<file path="config.mk">
export PLATFORM = ihp-sg13g2
export DESIGN_NAME = alu_issue_ctrl_flat
export DESIGN_NICKNAME = d
export VERILOG_FILES = /design/src/rtl/alu_pkg.sv /design/src/rtl/alu_issue_ctrl_if.sv /design/src/rtl/alu_wait_timer.sv /design/src/rtl/alu_issue_ctrl.sv /design/src/flat_wrapper.sv
export SDC_FILE = /design/constraint.sdc
export NUM_CORES = 1
export LEC_CHECK = 0
export ABC_AREA = 1
export BUFFER_PORTS_ARGS = -buffer_cell sg13g2_buf_2
export CAP_MARGIN = 20
export CORE_UTILIZATION = 55
export DETAILED_ROUTE_END_ITERATION = 12
export GPL_ROUTABILITY_DRIVEN = 0
export PLACE_DENSITY = 0.88
export SYNTH_ARGS = -nofsm -noshare
export SYNTH_HDL_FRONTEND = slang
export SYNTH_SLANG_ARGS = --single-unit
</file>
<file path="constraint.sdc">
create_clock -name clk -period 11.15 [get_ports clk]
set_input_delay 2.23 -clock clk [delete_from_list [all_inputs] [get_ports clk]]
set_output_delay 2.23 -clock clk [all_outputs]
set_load 0.01 [all_outputs]
</file>
<file path="src/rtl/alu_pkg.sv">
// Shared types and constants for the ALU issue controller: default widths,
// FSM state encoding and the rs_data_sel beat identifiers.
package alu_pkg;

    localparam int ALU_BUS_WIDTH    = 32;
    localparam int ALU_OPCODE_WIDTH = 11;

    typedef enum logic [2:0] {
        IDLE     = 3'd0,
        SEND_RS1 = 3'd1,
        SEND_RS2 = 3'd2,
        WAIT_ALU = 3'd3,
        WB       = 3'd4
    } alu_ctrl_state_e;

    localparam logic RS_SEL_RS1 = 1'b0;
    localparam logic RS_SEL_RS2 = 1'b1;

endpackage

</file>
<file path="src/rtl/alu_issue_ctrl_if.sv">
// Bundle of issue, ALU and writeback signals around the issue controller.
// slave = the controller itself, master = decode/ALU/writeback environment.
interface alu_issue_ctrl_if
    import alu_pkg::*;
#(
    parameter int BUS_WIDTH    = ALU_BUS_WIDTH,
    parameter int OPCODE_WIDTH = ALU_OPCODE_WIDTH
) ();

    // Handshakes: a transfer happens on a rising edge where valid and ready are
    // both 1; the offering side holds its payload stable while valid && !ready.
    logic                    issue_valid;
    logic                    issue_ready;
    logic [OPCODE_WIDTH-1:0] issue_op_code;
    logic [BUS_WIDTH-1:0]    issue_rs1;
    logic [BUS_WIDTH-1:0]    issue_rs2;
    logic [BUS_WIDTH-1:0]    issue_imm;
    logic                    issue_use_imm;
    logic [4:0]              issue_rd;

    logic [BUS_WIDTH-1:0]    imme_value;
    logic [BUS_WIDTH-1:0]    rs_data;
    logic                    rs_data_sel;
    logic                    rs_data_valid;
    logic [OPCODE_WIDTH-1:0] op_code;
    logic [BUS_WIDTH-1:0]    alu_out;
    logic                    alu_valid_out;
    logic                    op_done;

    logic                    wb_valid;
    logic                    wb_ready;
    logic [BUS_WIDTH-1:0]    wb_data;
    logic [4:0]              wb_rd;

    logic                    busy;
    logic                    err_timeout;
    logic                    err_protocol;

    modport slave (
        input  issue_valid, issue_op_code, issue_rs1, issue_rs2, issue_imm,
               issue_use_imm, issue_rd, alu_out, alu_valid_out, op_done, wb_ready,
        output issue_ready, imme_value, rs_data, rs_data_sel, rs_data_valid,
               op_code, wb_valid, wb_data, wb_rd, busy, err_timeout, err_protocol
    );

    modport master (
        output issue_valid, issue_op_code, issue_rs1, issue_rs2, issue_imm,
               issue_use_imm, issue_rd, alu_out, alu_valid_out, op_done, wb_ready,
        input  issue_ready, imme_value, rs_data, rs_data_sel, rs_data_valid,
               op_code, wb_valid, wb_data, wb_rd, busy, err_timeout, err_protocol
    );

endinterface

</file>
<file path="src/rtl/alu_wait_timer.sv">
// Cycle counter bounding how long the controller waits for op_done.
// Requires TIMEOUT_CYCLES >= 2.
module alu_wait_timer #(
    parameter int TIMEOUT_CYCLES = 16
) (
    input  logic clk,
    input  logic rst,
    input  logic i_clear,
    input  logic i_enable,
    output logic o_expired
);

    localparam int CNT_W = $clog2(TIMEOUT_CYCLES + 1);

    logic [CNT_W-1:0] r_count;

    always_ff @(posedge clk or posedge rst) begin
        if (rst) begin
            r_count <= '0;
        end else if (i_clear) begin
            r_count <= '0;
        end else if (i_enable && !o_expired) begin
            r_count <= r_count + CNT_W'(1);
        end
    end

    assign o_expired = (r_count == CNT_W'(TIMEOUT_CYCLES - 1));

endmodule

</file>
<file path="src/rtl/alu_issue_ctrl.sv">
// Issue controller: accepts one instruction, serializes rs1/rs2 to the ALU,
// waits for the result with a timeout and offers it to writeback.
module alu_issue_ctrl
    import alu_pkg::*;
#(
    parameter int BUS_WIDTH      = ALU_BUS_WIDTH,
    parameter int OPCODE_WIDTH   = ALU_OPCODE_WIDTH,
    parameter int TIMEOUT_CYCLES = 16
) (
    input  logic            clk,
    input  logic            rst,
    alu_issue_ctrl_if.slave bus,
    output alu_ctrl_state_e o_dbg_state
);

    alu_ctrl_state_e         r_state;
    alu_ctrl_state_e         w_state_nxt;
    logic                    r_issue_ready;
    logic [OPCODE_WIDTH-1:0] r_op_code;
    logic [BUS_WIDTH-1:0]    r_rs1;
    logic [BUS_WIDTH-1:0]    r_rs2;
    logic [BUS_WIDTH-1:0]    r_imm;
    logic                    r_use_imm;
    logic [4:0]              r_rd;
    logic [BUS_WIDTH-1:0]    r_result;
    logic                    r_result_seen;
    logic                    r_err_timeout;
    logic                    r_err_protocol;

    logic w_accept;
    logic w_in_wait;
    logic w_expired;
    logic w_timeout;
    logic w_protocol;

    assign w_accept   = (r_state == IDLE) && r_issue_ready && bus.issue_valid;
    assign w_in_wait  = (r_state == WAIT_ALU);
    // op_done takes priority over a coincident timeout threshold.
    assign w_timeout  = w_in_wait && !bus.op_done && w_expired;
    assign w_protocol = w_in_wait && bus.op_done && !r_result_seen && !bus.alu_valid_out;

    alu_wait_timer #(
        .TIMEOUT_CYCLES(TIMEOUT_CYCLES)
    ) u_wait_timer (
        .clk      (clk),
        .rst      (rst),
        .i_clear  (!w_in_wait),
        .i_enable (w_in_wait && !bus.op_done),
        .o_expired(w_expired)
    );

    always_comb begin
        w_state_nxt = r_state;
        case (r_state)
            IDLE:     if (w_accept) w_state_nxt = SEND_RS1;
            SEND_RS1: w_state_nxt = r_use_imm ? WAIT_ALU : SEND_RS2;
            SEND_RS2: w_state_nxt = WAIT_ALU;
            WAIT_ALU: begin
                if (bus.op_done) begin
                    w_state_nxt = (r_result_seen || bus.alu_valid_out) ? WB : IDLE;
                end else if (w_expired) begin
                    w_state_nxt = IDLE;
                end
            end
            WB:       if (bus.wb_ready) w_state_nxt = IDLE;
            default:  w_state_nxt = IDLE;
        endcase
    end

    always_ff @(posedge clk or posedge rst) begin
        if (rst) begin
            r_state        <= IDLE;
            r_issue_ready  <= 1'b0;
            r_op_code      <= '0;
            r_rs1          <= '0;
            r_rs2          <= '0;
            r_imm          <= '0;
            r_use_imm      <= 1'b0;
            r_rd           <= '0;
            r_result       <= '0;
            r_result_seen  <= 1'b0;
            r_err_timeout  <= 1'b0;
            r_err_protocol <= 1'b0;
        end else begin
            r_state        <= w_state_nxt;
            r_issue_ready  <= (w_state_nxt == IDLE);
            r_err_timeout  <= w_timeout;
            r_err_protocol <= w_protocol;
            if (w_accept) begin
                r_op_code     <= bus.issue_op_code;
                r_rs1         <= bus.issue_rs1;
                r_rs2         <= bus.issue_rs2;
                r_imm         <= bus.issue_imm;
                r_use_imm     <= bus.issue_use_imm;
                r_rd          <= bus.issue_rd;
                r_result_seen <= 1'b0;
            end
            // Several results may arrive before op_done; the last one is kept.
            if (w_in_wait && bus.alu_valid_out) begin
                r_result      <= bus.alu_out;
                r_result_seen <= 1'b1;
            end
        end
    end

    assign o_dbg_state       = r_state;
    assign bus.issue_ready   = r_issue_ready;
    assign bus.busy          = (r_state != IDLE);
    assign bus.op_code       = (r_state != IDLE) ? r_op_code : '0;
    assign bus.imme_value    = (r_state != IDLE) ? r_imm : '0;
    assign bus.rs_data_valid = (r_state == SEND_RS1) || (r_state == SEND_RS2);
    assign bus.rs_data_sel   = (r_state == SEND_RS2) ? RS_SEL_RS2 : RS_SEL_RS1;
    assign bus.rs_data       = (r_state == SEND_RS1) ? r_rs1 :
                               (r_state == SEND_RS2) ? r_rs2 : '0;
    assign bus.wb_valid      = (r_state == WB);
    assign bus.wb_data       = (r_state == WB) ? r_result : '0;
    assign bus.wb_rd         = (r_state == WB) ? r_rd : '0;
    assign bus.err_timeout   = r_err_timeout;
    assign bus.err_protocol  = r_err_protocol;

endmodule

</file>
<file path="src/flat_wrapper.sv">
// flat-port wrapper written by rule: the top's interface ports become plain ports
module alu_issue_ctrl_flat import alu_pkg::*;
#(
    parameter int BUS_WIDTH      = ALU_BUS_WIDTH,
    parameter int OPCODE_WIDTH   = ALU_OPCODE_WIDTH,
    parameter int TIMEOUT_CYCLES = 16
)
  (clk, rst, o_dbg_state, bus_issue_valid, bus_issue_op_code, bus_issue_rs1, bus_issue_rs2, bus_issue_imm, bus_issue_use_imm, bus_issue_rd, bus_alu_out, bus_alu_valid_out, bus_op_done, bus_wb_ready, bus_issue_ready, bus_imme_value, bus_rs_data, bus_rs_data_sel, bus_rs_data_valid, bus_op_code, bus_wb_valid, bus_wb_data, bus_wb_rd, bus_busy, bus_err_timeout, bus_err_protocol);
  alu_issue_ctrl_if #(.BUS_WIDTH(BUS_WIDTH), .OPCODE_WIDTH(OPCODE_WIDTH)) bus_i ();
  input  logic clk;
  input  logic rst;
  output alu_ctrl_state_e o_dbg_state;
  input wire logic [$bits(bus_i.issue_valid)-1:0] bus_issue_valid;
  input wire logic [$bits(bus_i.issue_op_code)-1:0] bus_issue_op_code;
  input wire logic [$bits(bus_i.issue_rs1)-1:0] bus_issue_rs1;
  input wire logic [$bits(bus_i.issue_rs2)-1:0] bus_issue_rs2;
  input wire logic [$bits(bus_i.issue_imm)-1:0] bus_issue_imm;
  input wire logic [$bits(bus_i.issue_use_imm)-1:0] bus_issue_use_imm;
  input wire logic [$bits(bus_i.issue_rd)-1:0] bus_issue_rd;
  input wire logic [$bits(bus_i.alu_out)-1:0] bus_alu_out;
  input wire logic [$bits(bus_i.alu_valid_out)-1:0] bus_alu_valid_out;
  input wire logic [$bits(bus_i.op_done)-1:0] bus_op_done;
  input wire logic [$bits(bus_i.wb_ready)-1:0] bus_wb_ready;
  output wire logic [$bits(bus_i.issue_ready)-1:0] bus_issue_ready;
  output wire logic [$bits(bus_i.imme_value)-1:0] bus_imme_value;
  output wire logic [$bits(bus_i.rs_data)-1:0] bus_rs_data;
  output wire logic [$bits(bus_i.rs_data_sel)-1:0] bus_rs_data_sel;
  output wire logic [$bits(bus_i.rs_data_valid)-1:0] bus_rs_data_valid;
  output wire logic [$bits(bus_i.op_code)-1:0] bus_op_code;
  output wire logic [$bits(bus_i.wb_valid)-1:0] bus_wb_valid;
  output wire logic [$bits(bus_i.wb_data)-1:0] bus_wb_data;
  output wire logic [$bits(bus_i.wb_rd)-1:0] bus_wb_rd;
  output wire logic [$bits(bus_i.busy)-1:0] bus_busy;
  output wire logic [$bits(bus_i.err_timeout)-1:0] bus_err_timeout;
  output wire logic [$bits(bus_i.err_protocol)-1:0] bus_err_protocol;
  assign bus_i.issue_valid = bus_issue_valid;
  assign bus_i.issue_op_code = bus_issue_op_code;
  assign bus_i.issue_rs1 = bus_issue_rs1;
  assign bus_i.issue_rs2 = bus_issue_rs2;
  assign bus_i.issue_imm = bus_issue_imm;
  assign bus_i.issue_use_imm = bus_issue_use_imm;
  assign bus_i.issue_rd = bus_issue_rd;
  assign bus_i.alu_out = bus_alu_out;
  assign bus_i.alu_valid_out = bus_alu_valid_out;
  assign bus_i.op_done = bus_op_done;
  assign bus_i.wb_ready = bus_wb_ready;
  assign bus_issue_ready = bus_i.issue_ready;
  assign bus_imme_value = bus_i.imme_value;
  assign bus_rs_data = bus_i.rs_data;
  assign bus_rs_data_sel = bus_i.rs_data_sel;
  assign bus_rs_data_valid = bus_i.rs_data_valid;
  assign bus_op_code = bus_i.op_code;
  assign bus_wb_valid = bus_i.wb_valid;
  assign bus_wb_data = bus_i.wb_data;
  assign bus_wb_rd = bus_i.wb_rd;
  assign bus_busy = bus_i.busy;
  assign bus_err_timeout = bus_i.err_timeout;
  assign bus_err_protocol = bus_i.err_protocol;
  alu_issue_ctrl #(.BUS_WIDTH(BUS_WIDTH), .OPCODE_WIDTH(OPCODE_WIDTH), .TIMEOUT_CYCLES(TIMEOUT_CYCLES)) u_core (.clk(clk), .rst(rst), .bus(bus_i), .o_dbg_state(o_dbg_state));
endmodule
</file>
Word-level counts from Yosys, hierarchy flattened
Index checks and enable logic that the tools add are counted.
- register bits after elaboration: 157
- logic and storage cells: 57
- muxes and demuxes: 18
- add/subtract/negate cells: 1
- reductions and logical operators: 19
- equal/unequal tests: 6
- operator list (operator ; count):
    2-to-1 mux 32 bit ; 4
    2-to-1 mux 3 bit ; 5
    2-to-1 mux 5 bit ; 3
    case mux 3 bit (5 select lines) ; 1
    2-to-1 mux 11 bit ; 1
    logical AND 1 bit ; 9
    == test 3 x 2 -> 1 bit, second input constant ; 2
    zero test 3 bit ; 2
    adder 5 x 1 -> 5 bit, second input constant ; 1
    == test 5 x 4 -> 1 bit, second input constant ; 1
    zero test 1 bit ; 4
    2-to-1 mux 1 bit ; 4
    == test 3 x 1 -> 1 bit, second input constant ; 1
    == test 3 bit, second input constant ; 1
    nonzero test 3 bit ; 1
    logical OR 1 bit ; 2
    != test 2 bit, second input constant ; 1
    nonzero test 2 bit ; 1

Longest topological paths before layout
Gate-level depths: netlist (run 1).
- depth after elaboration: 6
- depth in mapped cells: 8
- mapped depth without buffers: 7

Cells and area by module
A second synthesis (run 1) with hierarchy kept.
- cells, all modules: 690
- area total of the unflattened synthesis: 13344.9 um2
- modules (own cells, without submodules) (module ; instances ; cells each ; area an instance (um2) ; sequential area each (um2)):
    alu_issue_ctrl ; 1 ; 652 ; 12829.6 ; 7446.3
    alu_wait_timer ; 1 ; 38 ; 515.3 ; 244.9

Least setup slack after synthesis (run 1)
OpenSTA, ideal clock, no wires.
- path type: reg-to-output
- start: register u_core.r_state[2] (netlist: u_core.o_dbg_state[2])
- end: output bus_wb_data[10]
- cell stages (with the launch flop): 6
- data arrival time: 0.811 ns
- data required time: 8.920 ns
- setup slack: 8.109 ns
- cells stage by stage: dfrbpq_1 inv_4 nor3_2 inv_1 buf_1 nor2b_1
- cells in the longest elaborated chain, start to end: 2
- RTL lines (element ; line ; source):
    start: declaration ; alu_issue_ctrl.sv:16 ; alu_ctrl_state_e r_state;
    start signal: assignment ; alu_issue_ctrl.sv:85 ; r_state <= w_state_nxt;
    == test 3 bit ; -- ;
    net bus_wb_valid ; flat_wrapper.sv:30 ; output wire logic [$bits(bus_i.wb_valid)-1:0] bus_wb_valid;
    2-to-1 mux 32 bit ; alu_issue_ctrl.sv:116 ; assign bus.wb_data = (r_state == WB) ? r_result : '0;
    end: declaration ; flat_wrapper.sv:31 ; output wire logic [$bits(bus_i.wb_data)-1:0] bus_wb_data;
The timed path passes the listed nets, and every way through them passes these cells.

Final worst setup path (run 1)
- start: register u_core.r_state[1] (netlist: u_core.o_dbg_state[1])
- end: output bus_rs_data[9]
- cells in the longest elaborated chain, start to end: 3
- elaborated cells between the ends (all ways): 4
- those cells by class: eq/ne: 2; mux: 2
- RTL lines (element ; line ; source):
    == test 3 x 2 -> 1 bit ; alu_issue_ctrl.sv:114 ; (r_state == SEND_RS2) ? r_rs2 : '0;
    2-to-1 mux 32 bit ; alu_issue_ctrl.sv:114 ;
    2-to-1 mux 32 bit (*) ; alu_issue_ctrl.sv:113 ; assign bus.rs_data = (r_state == SEND_RS1) ? r_rs1 :
    end: declaration ; flat_wrapper.sv:26 ; output wire logic [$bits(bus_i.rs_data)-1:0] bus_rs_data;
Mark *: on every way between the ends. The rest lies on a longest branch, timed or not.

==> results.yml, run 1 <==
timing:
  fin_setup_tns_ps: 0
  tightestPinTransition_ps: 483
  min_period_over_period: 0.365
  slew_violations: 0
  hold_viol_final: 0
  slew_headroom: 0.807
  setup_viol: 0
  min_period_ps: 4070
  drv_fanout: 1
  fmax_ghz: 0.245
  rsz0062_at_grt: "no"
  whs_ps: 287
  worst_clock_skew_ps: 9.54
global_route:
  first_global_vias: 6026
  antenna_found_initial: 0
  grt_usage: 0.108
  gr-total-overflow: 0
  grt_pass1_wl_mm: 43.9
  grt_max_degree: 17
floorplan:
  die_h_um: 187
  die_area_um2: 35100
  rows: 39
  die_w_um: 187
  ios: 273
  core_area_um2: 22400
  start_util: 0.571
  taps: 0
power:
  p_seq_frac: 0.493
  intPower_w: 0.00187
  powerDensity_nw_per_um2: 146
  power.total_w: 0.00245
  p_leak_nw: 499
  switching_share: 0.236
  combPwrFrac: 0.257
  p_sw_w: 0.000577
  clock_power_share: 0.250
  ir_drop_v: 0.00237
drt:
  drcViolationCount: 0
  wl_metal2_mm: 16.3
  drt-total-wl_mm: 29.0
  dr.pass1.iters: 4
  route.metal3.wl_mm: 12.1
  via_per_inst: 5.55
  wl_metal4_um: 563
  first_iter_violations: 290
  wl_per_cell_um: 28.3
  ant_nets: 0
  top_layer: "Metal4"
  vias: 5684
logic_synthesis:
  synth_cell_types: 26
  avgSynthCellArea_um2: 19.2
  netlist_area_um2: 12800
  synth_comb_area_leader: "simple AND/OR/NAND/NOR gates"
  synthMuxAreaShare: 0.118
  syn-instance-count: 665
  synth_compound_area_frac: 0.0682
  yosysSeqAreaShare: 0.602
  synthXorXnorAreaFrac: 0.00114
  ys_seq_elements: 157
  synth_ff_type: "dfrbpq_1"
  syn-num-nets: 816
  synth-simple-area-share: 0.136
  yosys_warnings: 1
clocking:
  numCtsBuffers: 49
  cts_setup_buffers: 0
  clk_pin_slew_ps: 30
  cts_tree: "built"
  holdBufCountCts: 0
  numClockSinks: 157
  htreeDepth: 5
  clock_latency_ps: 370
  cts-resized-gates: 0
  clock_path_buffers: 3
  cts-root-buf: "buf_8"
run_status:
  violations: "max-fanout violations"
  status: "finished, violations left"
worst_hold_path:
  hp-class: "reg2reg"
finish:
  layout.nets: 1174
  most-common-layout-cells: "buf_2, dfrbpq_1, nand2_1"
  diodes: 0
  final_common_cell: "buf_2"
  syn_to_final_growth_pct: 31.3
  fill_cells: 889
  drive_gt1_frac: 0.328
critical_path:
  cp_slowest_stage_delay_ps: 390
  crit_buf_inv: 4
  cp.required_ps: 8920
  critPathMaxFanout: 8
  crit_top_cell: "buf_1"
  crit_type: "reg2out"
  path_delay_family: "buffers and inverters"
  path_cells: "inv_1 > nor3_1 > buf_1 > buf_1 > nand2_1 > o21ai_1 > buf_2"
  end_kind: "output pin"
  start_kind: "flip-flop"
  crit_slowest_cell: "nor3_1"
  critPathArrivalTime_ps: 1840
flow_run:
  drv_cap: 0
placement:
  port-buffer-count: 272
  dp_hpwl_mm: 22.8
[state kept, by name (all words and copies together) (netlist names)]
name,cells
u_core.r_imm,32
u_core.bus.err_protocol,1
u_core.r_use_imm,1
u_core.r_rs1,32
u_core.r_rs2,32
u_core.u_wait_timer.r_count,5
u_core.r_op_code,11
u_core.bus.issue_ready,1
u_core.r_result_seen,1
u_core.r_result,32
u_core.bus.err_timeout,1
u_core.o_dbg_state,3
u_core.r_rd,5
[worst reg2reg max path: stages (launching register included)]
cell	delay, ps
dfrbpq_1	220
nor2_2	90
nand2_2	80
nor2_2	190
buf_1	220
buf_1	190
buf_1	210
buf_1	220
mux2_1	200
[cell families (layout without fill, tap and decap cells)]
logic type / Yosys count / after routing
xor+xnor: 1 / 1
mux: 83 / 83
compound gates: 96 / 96
buf+inv: 113 / 472
flops: 157 / 157
simple gates: 215 / 215
[power by group through the flow]
| stage | registers, W | logic (W) | clock network (W) |
|---|---|---|---|
| after global placement | 0.00120 | 0.000611 | 0 |
| after floorplan | 0.00119 | 0.000401 | 0 |
| after CTS | 0.00121 | 0.000634 | 0.000617 |
| after global routing | 0.00122 | 0.000686 | 0.000643 |
| final | 0.00121 | 0.000628 | 0.000613 |
| after detailed placement | 0.00121 | 0.000624 | 0 |
[cell usage after synthesis (all sizes together) (4+ instances only)]
master	count	area [um^2]
inv	74	415
nor3	5	52.6
o21ai	95	862
nand2	107	791
nor2	35	265
mux2	83	1510
nand3	8	72.6
dfrbpq	157	7690
nand2b	4	41.7
buf	39	528
nor2b	54	490
[stage by stage]
stage	cells	util	worst slack (ps)	cell area, um^2
6_report	1024	0.750	7080	16800
5_1_grt	1024	0.750	6880	16800
4_1_cts	1024	0.750	7020	16800
3_5_place_dp	972	0.682	7410	15200
3_3_place_gp	972	0.682	7490	15200
2_1_floorplan	665	-	6040	12800
[metal layers]
layer	vias to the layer above	global-route usage
Metal1	2983	-
Metal2	2617	0.284
Metal3	84	0.163
Metal4	0	0
Metal5	-	0
[final cells by class]
cell class                      count  area (um^2)  area share
Inverter                           74          415      0.0248
Clock inverter                      3         16.3    0.000974
Sequential cell                   157         7690       0.459
Multi-Input combinational cell    395         4140       0.247
Clock buffer                       49         1500      0.0897
Timing Repair Buffer              346         3000       0.179
[final timing paths]
check                                                                start  cells after the start                                         end  slack, ps
worst min-delay path            u_core.u_wait_timer.r_count[4]$_DFFE_PP0P_                      1  u_core.u_wait_timer.r_count[4]$_DFFE_PP0P_        290
worst max-delay path                       u_core.o_dbg_state[1]$_DFF_PP0_                      7                              bus_rs_data[9]       7080
worst max register to register             u_core.o_dbg_state[2]$_DFF_PP0_                      8                u_core.r_rs2[19]$_DFFE_PP0P_       9400
max in group asynchronous                                              rst                      7                 u_core.r_imm[1]$_DFFE_PP0P_       7840
worst min register to register  u_core.u_wait_timer.r_count[4]$_DFFE_PP0P_                      1  u_core.u_wait_timer.r_count[4]$_DFFE_PP0P_        290
min in group asynchronous                                              rst                      2                u_core.r_rs2[30]$_DFFE_PP0P_       2190
Note: power is estimated with default switching activity, not from simulation.
==> inputs of run 2 (changes only) <==
- CORE_UTILIZATION: 55 -> 51
- PLACE_DENSITY: 0.88 -> 0.82
- clock period: 11.15 -> 3.9 ns (I/O delays scaled with it)
==> results.yml, run 2 (same netlist as run 1, synthesis figures left out) <==
flow_run:
  drv_cap: 0
global_route:
  grt_usage: 0.0991
  grt_max_degree: 17
  first_global_vias: 5883
  antenna_found_initial: 0
  gr-total-overflow: 0
  grt_pass1_wl_mm: 41.4
critical_path:
  cp.required_ps: 3120
  critPathArrivalTime_ps: 1710
  start_kind: "flip-flop"
  setup.worst_path.start: "u_core.o_dbg_state[2]$_DFF_PP0_"
  critPathMaxFanout: 8
  r2r_start: "u_core.o_dbg_state[2]$_DFF_PP0_"
  crit_type: "reg2out"
  end_kind: "output pin"
floorplan:
  taps: 0
  start_util: 0.522
  rows: 41
  die_area_um2: 37300
  die_w_um: 193
  die_h_um: 193
  ios: 273
  core_area_um2: 24500
timing:
  hold_viol_final: 0
  setup_viol: 0
  min_period_over_period: 0.640
  fmax_ghz: 0.401
  rsz0062_at_grt: "no"
  fin_setup_tns_ps: 0
  worst_clock_skew_ps: 4.08
  min_period_ps: 2490
  slew_headroom: 0.897
  slew_violations: 0
  drv_fanout: 1
  tightestPinTransition_ps: 259
worst_hold_path:
  min_from: "u_core.u_wait_timer.r_count[4]$_DFFE_PP0P_"
  hp-class: "reg2reg"
finish:
  diodes: 0
  most-common-layout-cells: "buf_2, dfrbpq_1, nand2_1"
  layout.nets: 1177
  drive_gt1_frac: 0.327
  syn_to_final_growth_pct: 31.5
  final_common_cell: "buf_2"
  fill_cells: 1124
drt:
  drt-total-wl_mm: 28.0
  ant_nets: 0
  vias: 5582
  first_iter_violations: 258
  dr.pass1.iters: 5
  wl_per_cell_um: 27.3
  via_per_inst: 5.44
  drcViolationCount: 0
clocking:
  clock_latency_ps: 370
  numCtsBuffers: 49
  cts_tree: "built"
  holdBufCountCts: 0
  cts_setup_buffers: 0
  clock_path_buffers: 3
  cts-resized-gates: 0
  clk_pin_slew_ps: 30
  cts-root-buf: "buf_8"
  numClockSinks: 157
  htreeDepth: 5
placement:
  dp_hpwl_mm: 22.6
  port-buffer-count: 272
power:
  p_leak_nw: 618
  powerDensity_nw_per_um2: 414
  ir_drop_v: 0.00529
  power.total_w: 0.00695
run_status:
  status: "finished, violations left"
  violations: "max-fanout violations"
==> run 2: cell count changes in the layout (fill, tap and decap cells not counted), sizes merged <==
| cell | change |
|---|---|
| buf | +3 |
==> run 2: layout make-up <==
cell class | count | area [um^2] | share of cell area
clock inverter | 3 | 16.3 | 0.000973
multi-input combinational | 395 | 4140 | 0.246
inverter | 74 | 415 | 0.0247
sequential | 157 | 7690 | 0.458
timing repair buffer | 349 | 3030 | 0.180
clock buffer | 49 | 1500 | 0.0896
==> run 2: power by group <==
part	internal (W)	switching (W)
Sequential	0.00323	0.000202
Combinational	0.000894	0.000871
Clock	0.00122	0.000529
Total	0.00535	0.00160
==> run 2: worst max-delay path, cell delays in order (launching register included) <==
cell      delay [ps]
dfrbpq_1         220
nor2_2           100
nand2_1          240
buf_1            210
buf_1            180
buf_1            160
o21ai_1          120
buf_2            110
==> run 2: path summary, 6_finish.rpt <==
kind                       cells after the start                                          to  slack, ps
max                                            7                             bus_rs_data[23]       1410
max in group asynchronous                      6                 u_core.r_rs1[3]$_DFFE_PP0P_       2190
min in group asynchronous                      2             u_core.r_result[25]$_DFFE_PP0P_        710
min                                            1  u_core.u_wait_timer.r_count[4]$_DFFE_PP0P_        280
max reg2reg                                    8                 u_core.r_rs2[2]$_DFFE_PP0P_       2310
min reg2reg                                    1  u_core.u_wait_timer.r_count[4]$_DFFE_PP0P_        280
==> run 2: metal layers <==
layer	vias up	track usage	wire, um
Metal1	2988	-	-
Metal2	2499	0.258	15700
Metal3	95	0.149	11500
Metal4	0	0.00107	827
Metal5	-	0	0
==> run 2: per-stage QoR <==
| stage | setup slack (ps) | cell area, um^2 | std cells | util | hold slack (ps) |
|---|---|---|---|---|---|
| final | 1410 | 16800 | 1027 | 0.686 | 280 |
| after detailed placement | 1780 | 15300 | 975 | 0.624 | 276 |
| after floorplan | 239 | 12800 | 665 | - | 264 |
| after global routing | 1280 | 16800 | 1027 | 0.686 | 312 |
| after CTS | 1390 | 16800 | 1027 | 0.686 | 283 |
| after global placement | 1840 | 15300 | 975 | 0.624 | 276 |
